$ cat src/rtl/psram_ctrl_if.sv
// CPU-side bus of psram_ctrl: single-word request strobe, write data and read return.
// The master drives requests; the slave (the controller) returns data, ready and busy.
interface psram_ctrl_if;
  logic        i_stb;
  logic        i_we;
  logic [23:0] i_addr;
  logic [31:0] i_data;
  logic [31:0] o_data;
  logic        o_data_ready;
  logic        o_busy;

  modport master (
    output i_stb, i_we, i_addr, i_data,
    input  o_data, o_data_ready, o_busy
  );

  modport slave (
    input  i_stb, i_we, i_addr, i_data,
    output o_data, o_data_ready, o_busy
  );
endinterface

$ cat src/rtl/psram_ctrl.sv
// Octal-SPI SDR PSRAM controller: one 32-bit bus access becomes CMD/ADDR/WAIT/DATA frames.
// Define PSRAM_CTRL_INIT_EN to add the power-up wait and the 0x66/0x99 reset commands.
module psram_ctrl #(
  parameter int unsigned CLK_HZ    = 100_000_000,
  parameter int unsigned INIT_US   = 150,
  parameter int unsigned READ_WAIT = 6,
  parameter logic [7:0]  CMD_READ  = 8'h0B,
  parameter logic [7:0]  CMD_WRITE = 8'h02
) (
  input  logic       clk_i,
  input  logic       rstn_i,
  psram_ctrl_if.slave bus,
  output logic       o_psram_csn,
  output logic       o_psram_sclk,
  output logic [7:0] o_psram_data,
  output logic       o_psram_oe,
  input  logic [7:0] i_psram_data
);

  if (READ_WAIT < 1 || READ_WAIT > 15 || CLK_HZ / 1_000_000 * INIT_US == 0) begin : g_bad_param
    $error("psram_ctrl: READ_WAIT must be 1..15 and the init wait non-zero");
  end

  typedef enum logic [3:0] {
    ST_INIT_WAIT, ST_INIT_CMD, ST_INIT_GAP, ST_IDLE,
    ST_CMD, ST_ADDR, ST_WAIT, ST_DATA, ST_DONE
  } state_e;

  state_e      state_q, state_d;
  logic        phase_q, phase_d;   // 0 = SCLK low half of a bit, 1 = SCLK high half
  logic [3:0]  cnt_q, cnt_d;
  logic        we_q, we_d;
  logic [23:0] addr_q, addr_d;
  logic [31:0] wdata_q, wdata_d;
  logic [23:0] shift_q, shift_d;
  logic [31:0] rdata_q, rdata_d;
  logic        ready_q, ready_d;

`ifdef PSRAM_CTRL_INIT_EN
  localparam int unsigned INIT_CYCLES = CLK_HZ / 1_000_000 * INIT_US;
  localparam logic [31:0] INIT_LAST   = 32'(INIT_CYCLES - 1);
  localparam state_e      RESET_STATE = ST_INIT_WAIT;
  logic [31:0] init_cnt_q, init_cnt_d;
  logic        init_sel_q, init_sel_d;   // 0 = 0x66 frame pending, 1 = 0x99 frame
`else
  localparam state_e      RESET_STATE = ST_IDLE;
`endif

  // NOTE: every next-state signal gets a default before the case so no path infers a latch.
  always_comb begin
    state_d = state_q;
    phase_d = 1'b0;
    cnt_d   = cnt_q;
    we_d    = we_q;
    addr_d  = addr_q;
    wdata_d = wdata_q;
    shift_d = shift_q;
    rdata_d = rdata_q;
    ready_d = 1'b0;
`ifdef PSRAM_CTRL_INIT_EN
    init_cnt_d = init_cnt_q;
    init_sel_d = init_sel_q;
`endif
    case (state_q)
`ifdef PSRAM_CTRL_INIT_EN
      ST_INIT_WAIT: begin
        init_cnt_d = init_cnt_q + 32'd1;
        if (init_cnt_q == INIT_LAST) begin
          init_cnt_d = '0;
          state_d    = ST_INIT_CMD;
        end
      end
      ST_INIT_CMD: begin
        phase_d = ~phase_q;
        if (phase_q) begin
          cnt_d   = '0;
          state_d = ST_INIT_GAP;
        end
      end
      ST_INIT_GAP: begin
        cnt_d = cnt_q + 4'd1;
        if (cnt_q == 4'd1) begin
          cnt_d = '0;
          if (init_sel_q) begin
            state_d = ST_IDLE;
          end else begin
            init_sel_d = 1'b1;
            state_d    = ST_INIT_CMD;
          end
        end
      end
`endif
      ST_IDLE: begin
        if (bus.i_stb) begin
          we_d    = bus.i_we;
          addr_d  = bus.i_addr & 24'hFF_FFFC;
          wdata_d = bus.i_data;
          cnt_d   = '0;
          state_d = ST_CMD;
        end
      end
      ST_CMD: begin
        phase_d = ~phase_q;
        if (phase_q) state_d = ST_ADDR;
      end
      ST_ADDR: begin
        phase_d = ~phase_q;
        if (phase_q) begin
          cnt_d = cnt_q + 4'd1;
          if (cnt_q == 4'd2) begin
            cnt_d   = '0;
            state_d = we_q ? ST_DATA : ST_WAIT;
          end
        end
      end
      ST_WAIT: begin
        phase_d = ~phase_q;
        if (phase_q) begin
          cnt_d = cnt_q + 4'd1;
          if (cnt_q == 4'(READ_WAIT - 1)) begin
            cnt_d   = '0;
            state_d = ST_DATA;
          end
        end
      end
      ST_DATA: begin
        phase_d = ~phase_q;
        if (phase_q) begin
          cnt_d = cnt_q + 4'd1;
          // Read bytes arrive LSB first; they shift down so the last one lands on top.
          if (!we_q) shift_d = {i_psram_data, shift_q[23:8]};
          if (cnt_q == 4'd3) begin
            cnt_d   = '0;
            state_d = ST_DONE;
            if (!we_q) begin
              rdata_d = {i_psram_data, shift_q};
              ready_d = 1'b1;
            end
          end
        end
      end
      ST_DONE: begin
        cnt_d = cnt_q + 4'd1;
        if (cnt_q == 4'd1) begin
          cnt_d   = '0;
          state_d = ST_IDLE;
        end
      end
      default: state_d = RESET_STATE;
    endcase
  end

  // NOTE: sequential state uses non-blocking assignments; the reset is sampled on the clock edge.
  always_ff @(posedge clk_i) begin
    if (!rstn_i) begin
      state_q <= RESET_STATE;
      phase_q <= 1'b0;
      cnt_q   <= '0;
      we_q    <= 1'b0;
      addr_q  <= '0;
      wdata_q <= '0;
      shift_q <= '0;
      rdata_q <= '0;
      ready_q <= 1'b0;
`ifdef PSRAM_CTRL_INIT_EN
      init_cnt_q <= '0;
      init_sel_q <= 1'b0;
`endif
    end else begin
      state_q <= state_d;
      phase_q <= phase_d;
      cnt_q   <= cnt_d;
      we_q    <= we_d;
      addr_q  <= addr_d;
      wdata_q <= wdata_d;
      shift_q <= shift_d;
      rdata_q <= rdata_d;
      ready_q <= ready_d;
`ifdef PSRAM_CTRL_INIT_EN
      init_cnt_q <= init_cnt_d;
      init_sel_q <= init_sel_d;
`endif
    end
  end

  logic       frame_active;
  logic       drive;
  logic [7:0] tx_byte;

  always_comb begin
    frame_active = 1'b0;
    drive        = 1'b0;
    tx_byte      = 8'h00;
    case (state_q)
`ifdef PSRAM_CTRL_INIT_EN
      ST_INIT_CMD: begin
        frame_active = 1'b1;
        drive        = 1'b1;
        tx_byte      = init_sel_q ? 8'h99 : 8'h66;
      end
`endif
      ST_CMD: begin
        frame_active = 1'b1;
        drive        = 1'b1;
        tx_byte      = we_q ? CMD_WRITE : CMD_READ;
      end
      ST_ADDR: begin
        frame_active = 1'b1;
        drive        = 1'b1;
        case (cnt_q[1:0])
          2'd0:    tx_byte = addr_q[23:16];
          2'd1:    tx_byte = addr_q[15:8];
          default: tx_byte = addr_q[7:0];
        endcase
      end
      ST_WAIT: frame_active = 1'b1;
      ST_DATA: begin
        frame_active = 1'b1;
        drive        = we_q;
        tx_byte      = wdata_q[{cnt_q[1:0], 3'b000} +: 8];
      end
      default: ;
    endcase
  end

  assign o_psram_csn      = ~frame_active;
  assign o_psram_sclk     = frame_active & phase_q;
  assign o_psram_oe       = drive;
  assign o_psram_data     = drive ? tx_byte : 8'h00;
  assign bus.o_data       = rdata_q;
  assign bus.o_data_ready = ready_q;
  assign bus.o_busy       = (state_q != ST_IDLE);

endmodule
$ cat src/flat_wrapper.sv
// flat-port wrapper written by rule: the top's interface ports become plain ports
module psram_ctrl_flat 
#(
  parameter int unsigned CLK_HZ    = 100_000_000,
  parameter int unsigned INIT_US   = 150,
  parameter int unsigned READ_WAIT = 6,
  parameter logic [7:0]  CMD_READ  = 8'h0B,
  parameter logic [7:0]  CMD_WRITE = 8'h02
)
  (clk_i, rstn_i, o_psram_csn, o_psram_sclk, o_psram_data, o_psram_oe, i_psram_data, bus_i_stb, bus_i_we, bus_i_addr, bus_i_data, bus_o_data, bus_o_data_ready, bus_o_busy);
  psram_ctrl_if bus_i ();
  input  logic clk_i;
  input  logic rstn_i;
  output logic o_psram_csn;
  output logic o_psram_sclk;
  output logic [7:0] o_psram_data;
  output logic o_psram_oe;
  input  logic [7:0] i_psram_data;
  input wire logic [$bits(bus_i.i_stb)-1:0] bus_i_stb;
  input wire logic [$bits(bus_i.i_we)-1:0] bus_i_we;
  input wire logic [$bits(bus_i.i_addr)-1:0] bus_i_addr;
  input wire logic [$bits(bus_i.i_data)-1:0] bus_i_data;
  output wire logic [$bits(bus_i.o_data)-1:0] bus_o_data;
  output wire logic [$bits(bus_i.o_data_ready)-1:0] bus_o_data_ready;
  output wire logic [$bits(bus_i.o_busy)-1:0] bus_o_busy;
  assign bus_i.i_stb = bus_i_stb;
  assign bus_i.i_we = bus_i_we;
  assign bus_i.i_addr = bus_i_addr;
  assign bus_i.i_data = bus_i_data;
  assign bus_o_data = bus_i.o_data;
  assign bus_o_data_ready = bus_i.o_data_ready;
  assign bus_o_busy = bus_i.o_busy;
  psram_ctrl #(.CLK_HZ(CLK_HZ), .INIT_US(INIT_US), .READ_WAIT(READ_WAIT), .CMD_READ(CMD_READ), .CMD_WRITE(CMD_WRITE)) u_core (.clk_i(clk_i), .rstn_i(rstn_i), .bus(bus_i), .o_psram_csn(o_psram_csn), .o_psram_sclk(o_psram_sclk), .o_psram_data(o_psram_data), .o_psram_oe(o_psram_oe), .i_psram_data(i_psram_data));
endmodule
$ cat config.mk
export PLATFORM = ihp-sg13g2
export DESIGN_NAME = psram_ctrl_flat
export DESIGN_NICKNAME = d
export VERILOG_FILES = /design/src/rtl/psram_ctrl_if.sv /design/src/rtl/psram_ctrl.sv /design/src/flat_wrapper.sv
export SDC_FILE = /design/constraint.sdc
export NUM_CORES = 1
export LEC_CHECK = 0
export BUFFER_PORTS_ARGS = -buffer_cell sg13g2_buf_2
export CORE_ASPECT_RATIO = 1.75
export CORE_MARGIN = 20
export CORE_UTILIZATION = 50
export CTS_CLUSTER_SIZE = 7
export DETAILED_ROUTE_END_ITERATION = 7
export PLACE_DENSITY_LB_ADDON = 0.05
export SLEW_MARGIN = 20
export SYNTH_ARGS = -nofsm -noshare
export SYNTH_HDL_FRONTEND = slang
export SYNTH_SLANG_ARGS = --single-unit
$ cat constraint.sdc
create_clock -name clk_i -period 1.2 [get_ports clk_i]
set_input_delay 0.24 -clock clk_i [delete_from_list [all_inputs] [get_ports clk_i]]
set_output_delay 0.24 -clock clk_i [all_outputs]
set_load 0.005 [all_outputs]
# After elaboration in Yosys (flattened, before gate mapping)
# Cells that the tools add are included.
[word_totals]
output_inout_bits = 45
inputBits = 68
wordCells = 74
regBits = 121
ramBits = 0
memories = 0
latch_bits = 0
romBits = 0
[op_classes]
add_sub_neg = 1
div = 0
mux = 27
n_reduce_logical = 11
n_shift = 1
n_mul = 0
order_cmp = 0
bitwise = 4
n_eq_ne = 21
[ops]
columns = ["operator", "count"]
rows = [
  ["4-bit two-way mux", 18],
  ["32-bit by 6-bit variable part select with 8-bit output", 1],
  ["4-bit one-hot mux with 6 select lines", 1],
  ["8-bit one-hot mux with 3 select lines", 1],
  ["4-bit by 3-bit == test with 1-bit output, second input constant", 5],
  ["4-bit one-hot mux with 5 select lines", 1],
  ["2-bit by 1-bit inequality test with 1-bit output, second input constant", 8],
  ["8-bit one-hot mux with 2 select lines", 1],
  ["4-bit by 2-bit == test with 1-bit output, second input constant", 3],
  ["9-bit AND reduction", 1],
  ["8-bit two-way mux", 1],
  ["4-bit AND reduction", 2],
  ["5-bit AND reduction", 1],
  ["5-bit nonzero test", 1],
  ["4-bit by 1-bit adder with 4-bit output, second input constant", 1],
  ["4-bit by 1-bit == test with 1-bit output, second input constant", 1],
  ["4-bit == test, second input constant", 1],
  ["4-bit by 2-bit inequality test with 1-bit output, second input constant", 1],
  ["2-bit AND reduction", 2],
  ["4-bit OR reduction", 1],
  ["1-bit two-way mux", 3],
  ["1-bit NOT", 3],
  ["3-bit AND reduction", 1],
  ["2-bit by 1-bit == test with 1-bit output, second input constant", 1],
  ["other kinds (5)", 5],
]

# Logic depth before layout (Yosys ltp)
# Gate-level depths: netlist (run 1).
[logic_depth]
ltp_word = 4
mapped_depth = 9
depth_no_buf = 6

# Least setup slack after synthesis (run 1)
# OpenSTA, ideal clock, no wires.
[synth_path]
path_type = "register to register"
from = "register u_core.state_q[3]"
to = "register u_core.addr_q[16]"
setup_ps = 117
setup_slack_ps = 29
arrival_time_ps = 1054
stages_incl_launch_ff = 10
t_required_ps = 1083
cell_sequence = "dfrbpq_1 > buf_4 > inv_1 > nand4_1 > or2_1 > buf_1 > buf_4 > buf_4 > mux2_1 > and2_1"
[synth_between]
elab_chain_cells = 2
[synth_rtl]
columns = ["element", "line_no", "rtl"]
rows = [
  ["start: declaration", "psram_ctrl.sv:29", "state_e state_q, state_d;"],
  ["start signal: assignment", "psram_ctrl.sv:170", "state_q <= state_d;"],
  ["4-bit by 2-bit == test with 1-bit output", "psram_ctrl.sv:64", "case (state_q)"],
  ["2-bit AND reduction (no source line)", "-", ""],
  ["end signal: assignment", "psram_ctrl.sv:174", "addr_q <= addr_d;"],
  ["end: declaration", "psram_ctrl.sv:33", "logic [23:0] addr_q, addr_d;"],
]
# Every way passes these cells.
# A chain may end at the register's enable or synchronous reset.

# Worst setup path after layout (run 1)
[layout_path]
from = "register u_core.cnt_q[0]"
to = "output port o_psram_data[3]"
[layout_between]
elab_chain_cells = 4
word_cells_on_any_way = 6
[layout_rtl]
columns = ["element", "line_no", "rtl"]
rows = [
  ["start: declaration", "psram_ctrl.sv:31", "logic [3:0] cnt_q, cnt_d;"],
  ["start signal: assignment", "psram_ctrl.sv:172", "cnt_q <= cnt_d;"],
  ["parallel branches: the longest is 2 deep, another holds 32-bit by 6-bit variable part select with 8-bit output", "-", ""],
  ["8-bit one-hot mux with 3 select lines (*)", "psram_ctrl.sv:194", "case (state_q)"],
  ["8-bit two-way mux (*)", "psram_ctrl.sv:229", "assign o_psram_data = drive ? tx_byte : 8'h00;"],
  ["end: declaration", "flat_wrapper.sv:16", "output logic [7:0] o_psram_data;"],
]
# Every way passes the cells marked *.

==> metrics.txt, run 1 <==
antenna diode count 0; antenna violations before repair 0; DIE HEIGHT around 240 um; Max stage delay cell, worst path dfrbpq_2; nets between 1000 and 1500; I/O Buffers 110; fin cells ~950; CP Max Fanout 8; Worst VDD drop between 10 and 15 mV; CP Class flop to output port; fin crit share 127%; pin count of the biggest net entering global routing 17; Synth Warn # 1; routed wire length per instance roughly 25 um; Final Hold Viols 0; Clock transition at path regs 20 ps; leading area contributor after synthesis dfrbpq_1; Place WS -47.0 ps; Pwr per Cell Area roughly 940 mW/mm2; clock root cell buf_8; placed cell count approximately 860; pins over their fanout limit 1; first-pass iteration count of the detailed router 4; syn_area_per_cell 19.4 um2; Max stage delay on crit path between 200 and 250 ps; vias in the first global route roughly 5200; DR iter-0 viols 215; RSZ-0062 raised after global routing true; sequential area share after synthesis a little over half; fill count 914; Top Ports ~110; Worst Path Arrival approximately 1300 ps; clk_skew 5.32 ps; synthesized flop and latch total roughly 120; grt ovf 0; Gate Count Post-Synth 563; CTS hold repair buffers 0; total number of vias between 4000 and 5000; FMAX between 0.6 and 0.7 GHz; Max-slew headroom ~90%; R2R setup slack -130 ps; H-tree depth 5; core area about 0.021 mm2; Worst R2R End u_core.state_q[3]$_SDFFE_PN0P_; Yosys top cell area share between 50% and 60%; drt drc 0; r2r startpoint u_core.cnt_q[0]$_SDFFE_PN0P_; Worst Path Required between 900 and 1000 ps; CTS tree done; crit end category output port; area of the multi-input gates 0.00465 mm2; setup ws final -324 ps; Post-DRT Antenna Nets 0; Initial Util approximately half; maxcap violations 0; Area Growth Syn to Fin 45.3%; Min Clock Period, post-route around 1500 ps; startpoint types flop; cts bufs inserted 49; WL final about 23000 um; GRT Util Overall 9.03%; Area contributors post-synth dfrbpq_1 (54%), mux2_1 (15%), and2_1 (8.1%); Clock Latency Late Sink ~360 ps; Yosys cell types 30; Worst setup endpoint o_psram_data[3]; Die X 152 um; outcome complete, but fails checks; failing checks max-fanout violations, negative setup slack; share of post-route cells with drive strength above 1 about 27%; drt via density roughly 5.2; Worst Setup SP u_core.cnt_q[0]$_SDFFE_PN0P_; GPL Wtd Cong 0.533; setup_tns -5870 ps; cells on worst reg2reg path 10; total power 0.0149 W; Sequential Area 0.00594 mm2; worst-margin pin slew approximately 220 ps; leakage power figure about 490 nW; Hold WC Path Type primary input to flop; Synth Cell Area 0.0109 mm2; cell row count just over 50; Pins Over Slew Limit 0; Sink Count between 100 and 150; Max Root-Sink Buffers 3; first-pass GRT wire length approximately 36000 um; Cell Chain, Critical Path buf_8 -> and2_1 -> a21oi_2 -> o21ai_1 -> a221oi_1 -> nor2_1 -> buf_2; # Taps 0; Die ar. 0.0357 mm2; HPWL Detailed 17700 um; # setup viols final 56
-- repair_timing --
action / CTS / global route
gates resized for setup: 33 / 58
endpoints found under the setup margin: 52 / 124
setup buffers: 16 / 23
pin swaps: 13 / 15
-- power by group --
| part | switching, W | total, W | internal, W |
|---|---|---|---|
| combinational | 0.00119 | 0.00312 | 0.00193 |
| sequential | 0.000179 | 0.00622 | 0.00604 |
| clock | 0.00155 | 0.00551 | 0.00396 |
| total | 0.00292 | 0.0149 | 0.0119 |
-- cell usage in the layout (no fill, tap or decap), types with 3 or more instances in the layout --
cell / Yosys / layout
mux2_1: 89 / 89
tiehi: 1 / 121
and2_1: 97 / 96
a22oi_1: 8 / 8
nor2_1: 19 / 14
a21oi_2: 0 / 10
nor2_2: 1 / 6
nand2_2: 1 / 6
or2_1: 5 / 4
inv_1: 11 / 14
dfrbpq_1: 121 / 115
buf_4: 9 / 7
dfrbpq_2: 0 / 6
nor3_1: 8 / 7
nand2b_1: 30 / 28
buf_16: 0 / 23
buf_1: 24 / 82
buf_2: 11 / 131
or3_1: 4 / 4
a21oi_1: 42 / 32
mux4_1: 8 / 8
nand3_1: 3 / 3
o21ai_1: 16 / 16
buf_8: 0 / 58
nand2_1: 41 / 36
nor4_2: 2 / 3
-- routing by layer --
metal	vias up	routed length (um)	track usage, %
Metal1	2665	-	-
Metal2	2174	13800	26.0
Metal5	-	0	0
Metal3	94	8640	11.8
Metal4	0	720	0.326
-- per-stage QoR --
step	util, %	cell area (um2)	hold WS, ps
3_5_place_dp	62.6	13400	301
2_1_floorplan	-	11800	273
6_report	74.0	15900	57.0
3_3_place_gp	62.6	13400	292
5_1_grt	74.0	15900	41.9
4_1_cts	71.0	15300	38.8
-- cells in the mapped netlist (all sizes together) --
cell type and number:
mux4 8, or4 1, a21oi 42, a221oi 2, nand2 42, mux2 89, dfrbpq 121, and2 97
or3 4, nand4 2, nand3b 2, nor3 8, nand2b 30, nor4 4, a21o 1, inv 11
and3 1, or2 5, tiehi 1, nand3 3, buf 44, o21ai 16, a22oi 8, nor2b 1
nor2 20
-- how the worst min path moves through the flow --
stage | from | endpoint | slack [ps] | cells after the start
2_1_floorplan | u_core.phase_q$_SDFF_PN0_ | u_core.phase_q$_SDFF_PN0_ | 270 | 1
3_3_place_gp | u_core.shift_q[4]$_SDFFE_PN0P_ | u_core.shift_q[4]$_SDFFE_PN0P_ | 290 | 2
3_5_place_dp | u_core.shift_q[7]$_SDFFE_PN0P_ | u_core.shift_q[7]$_SDFFE_PN0P_ | 300 | 2
4_1_cts | i_psram_data[4] | u_core.shift_q[20]$_SDFFE_PN0P_ | 40 | 3
5_1_grt | i_psram_data[5] | u_core.shift_q[21]$_SDFFE_PN0P_ | 40 | 3
6_report | i_psram_data[4] | u_core.shift_q[20]$_SDFFE_PN0P_ | 60 | 3
-- sequential cells by signal (all words and copies together) (netlist names) --
register and cells:
u_core.we_q 1, u_core.phase_q 1, u_core.bus.o_data 32, u_core.bus.o_data_ready 1
u_core.addr_q 22, u_core.shift_q 24, u_core.cnt_q 4, u_core.state_q 4
u_core.wdata_q 32
-- worst max-delay path, delay by kind of cell, from the launching register on --
kind / cells / cell delay [ps]
AO/OA/AOI/OAI: 3 / 330
buffers and inverters: 2 / 190
flip-flops: 1 / 220
AND/OR/NAND/NOR: 2 / 170
-- cell families after synthesis --
logic type             synth area share [%]
AO/OA/AOI/OAI                          5.99
buffers and inverters                  4.25
flip-flops                             54.2
multiplexers                           17.6
other                                0.0664
AND/OR/NAND/NOR                        17.9
-- layout make-up --
| class | instances | share of cell area (%) |
|---|---|---|
| Clock inverter | 7 | 0.240 |
| Multi-Input combinational cell | 386 | 29.3 |
| Tie cell | 121 | 5.53 |
| Timing Repair Buffer | 252 | 17.6 |
| Sequential cell | 121 | 37.4 |
| Inverter | 11 | 0.469 |
| Clock buffer | 49 | 9.47 |
Note: power is estimated with default switching activity, not from simulation.
==> inputs of run 2 (changes only) <==
--- a/config.mk
+++ b/config.mk
@@ -8,11 +8,10 @@
 export BUFFER_PORTS_ARGS = -buffer_cell sg13g2_buf_2
 export CORE_ASPECT_RATIO = 1.75
 export CORE_MARGIN = 20
-export CORE_UTILIZATION = 50
+export CORE_UTILIZATION = 45
 export CTS_CLUSTER_SIZE = 7
 export DETAILED_ROUTE_END_ITERATION = 7
 export PLACE_DENSITY_LB_ADDON = 0.05
-export SLEW_MARGIN = 20
 export SYNTH_ARGS = -nofsm -noshare
 export SYNTH_HDL_FRONTEND = slang
 export SYNTH_SLANG_ARGS = --single-unit
==> constraint.sdc (replaced) <==
create_clock -name clk_i -period 1.3 [get_ports clk_i]
set_input_delay 0.26 -clock clk_i [delete_from_list [all_inputs] [get_ports clk_i]]
set_output_delay 0.26 -clock clk_i [all_outputs]
set_load 0.005 [all_outputs]
==> metrics.txt, run 2 (synthesis gave the netlist of run 1 again) <==
R2R setup slack 0 ps (+130 ps); DR WL Metal4 264 um (-63%); Hold Crit Start i_psram_data[4]; core area 0.0236 mm2 (+9.7%); Die X 158 um (+4.0%); nets 980 (-3.0%); Sink Count 121 (unchanged); setup ws final -250 ps (+74.8 ps); CTS tree done; drt via density 5.12 (-1.7%); HPWL Detailed 17300 um (-2.1%); Post-DRT Antenna Nets 0 (unchanged); Max stage delay on crit path 220 ps (about the same); failing checks max-fanout violations, negative setup slack; area of the multi-input gates 0.00461 mm2 (-0.98%); DIE HEIGHT 246 um (+4.5%); leakage power figure 613 nW (+26%); GPL Wtd Cong 0.542 (+1.7%); fin crit share 119%; Area Growth Syn to Fin 42.1%; busiest grt layer Metal2; DR iter-0 viols 173 (-20%); Worst Path Required 1040 ps (+80 ps); CP Max Fanout 6 (-2); clock root cell buf_8; Top delay family on crit path buffers and inverters; maxcap violations 0 (unchanged); CP Class flop to output port; WL Metal2 12900 um (-6.6%); pins over their fanout limit 1 (unchanged); hold slack 77.2 ps (+20.2 ps); Final Hold Viols 0 (unchanged); Min Clock Period, post-route 1550 ps; share of post-route cells with drive strength above 1 26.5% (-0.85 points); Hold WC Path Type primary input to flop; setup_tns -1710 ps (+4160 ps); startpoint types flop; antenna violations before repair 0 (unchanged); drt drc 0 (unchanged); routing usage on Metal3 11.6% (-0.21 points); Clock Latency Late Sink 360 ps (about the same); Sequential Area 0.00594 mm2 (unchanged); worst-margin pin slew 193 ps (-27.6 ps); fin cells 917 (-3.2%); commonest non-fill, non-tap cell in the layout buf_2; antenna diode count 0 (unchanged); Pwr per Cell Area 859 mW/mm2 (-8.2%); Die ar. 0.0388 mm2 (+8.7%); first-pass GRT wire length 34300 um (-4.7%); Hold Path End u_core.shift_q[20]$_SDFFE_PN0P_; Worst R2R End u_core.bus.o_data[4]$_SDFFE_PN0P_; FMAX between 0.6 and 0.7 GHz; cells on worst reg2reg path 9 (-1); # Taps 0 (unchanged); RSZ-0062 raised after global routing true; WL final 22300 um (-3.9%); Metal2 Resource Use GR 20.7% (-5.2 points); fill count 1186 (+30%); Pins Over Slew Limit 0 (unchanged); cts bufs inserted 49 (unchanged); first-pass iteration count of the detailed router 4 (unchanged); Worst Hold Depth 3 (unchanged); pin count of the biggest net entering global routing 17 (unchanged); Max Root-Sink Buffers 3 (unchanged); Worst VDD drop 31.5 mV (+120%); GRT Util Overall 7.88% (-1.2 points); Clock transition at path regs 20 ps (about the same); Cell Chain, Critical Path buf_2 -> buf_8 -> mux4_1 -> a221oi_1 -> nor2_1 -> buf_2; most frequent cells in the layout buf_2 (127), tiehi (121), dfrbpq_1 (115); crit end category output port; CP bufs+invs 3 (+1); Max stage delay cell, worst path dfrbpq_2; vias in the first global route 4977 (-4.0%); H-tree depth 5 (unchanged); Metal3 wire len 9100 um (+5.4%); Worst Path Arrival 1290 ps (about the same); outcome complete, but fails checks; Metal4 GRT Util 0% (-0.33 points); placed cell count 835 (-2.5%); grt ovf 0 (unchanged); Max-slew headroom 92.3% (+1.1 points); total number of vias 4695 (-4.8%); r2r startpoint u_core.state_q[3]$_SDFFE_PN0P_; routed wire length per instance 24.3 um (-0.79%); cell repeated most along the worst path buf_2; cell row count 53 (+3.9%); # setup viols final 9 (-84%); clk_skew 4.32 ps (-1.00 ps); CTS hold repair buffers 0 (unchanged); I/O Buffers 110 (unchanged); Initial Util 46.4% (-4.5 points); Top Ports 113 (unchanged)
-- run 2: cell types whose count changed in the layout (fill, tap and decap cells not counted), sizes merged --
cell,change
buf,-30
-- run 2: repair_timing --
action / CTS / global route
resized for setup: 33 / 63
endpoints found under the setup margin: 11 / 115
gates cloned: 0 / 0
setup buffers: 14 / 13
pin swaps: 8 / 14
-- run 2: how the worst max path moves through the flow --
stage / from / depth (start not counted) / to
6_report: u_core.cnt_q[0]$_SDFFE_PN0P_ / 6 / o_psram_data[3]
2_1_floorplan: u_core.state_q[3]$_SDFFE_PN0P_ / 9 / u_core.addr_q[16]$_SDFFE_PN0P_
3_3_place_gp: u_core.state_q[2]$_SDFFE_PN0P_ / 9 / u_core.cnt_q[1]$_SDFFE_PN0P_
5_1_grt: u_core.cnt_q[0]$_SDFFE_PN0P_ / 7 / o_psram_data[7]
3_5_place_dp: u_core.state_q[2]$_SDFFE_PN0P_ / 9 / u_core.cnt_q[1]$_SDFFE_PN0P_
4_1_cts: u_core.cnt_q[0]$_SDFFE_PN0P_ / 7 / o_psram_data[6]
-- run 2: metal layers --
| metal | up-vias | part of all wire [%] |
|---|---|---|
| Metal3 | 50 | 41 |
| Metal4 | 0 | 1.2 |
| Metal1 | 2615 | - |
| Metal2 | 2030 | 58 |
| Metal5 | - | 0 |
-- run 2: area by class of cell --
type / instances / share of cell area [%]
Clock buffer: 49 / 9.69
Clock inverter: 7 / 0.245
Inverter: 11 / 0.479
Multi-Input combinational cell: 386 / 29.7
Sequential cell: 121 / 38.2
Tie cell: 121 / 5.65
Timing Repair Buffer: 222 / 16.0
-- run 2: worst reg2reg max path: stages (launching register included) --
cell and delay [ps]:
dfrbpq_2 180, nand2b_1 110, buf_2 110, buf_8 80, nor4_2 160, nand2_2 100
buf_8 120, buf_16 90, mux2_1 130, and2_1 100
-- run 2: per-stage QoR --
step | setup slack (ps) | util, % | total power [W] | area [um2]
2_1_floorplan | 129 | - | 0.00722 | 11800
3_3_place_gp | 26.0 | 55.8 | 0.00772 | 13100
3_5_place_dp | -3.11 | 55.8 | 0.00777 | 13100
4_1_cts | -267 | 63.6 | 0.0131 | 15000
5_1_grt | -320 | 65.9 | 0.0138 | 15500
6_report | -250 | 65.9 | 0.0133 | 15500
-- run 2: power by group --
group / switching [W] / internal, W
sequential: 0.000172 / 0.00558
clock: 0.00142 / 0.00365
combinational: 0.000997 / 0.00151
total: 0.00259 / 0.0107
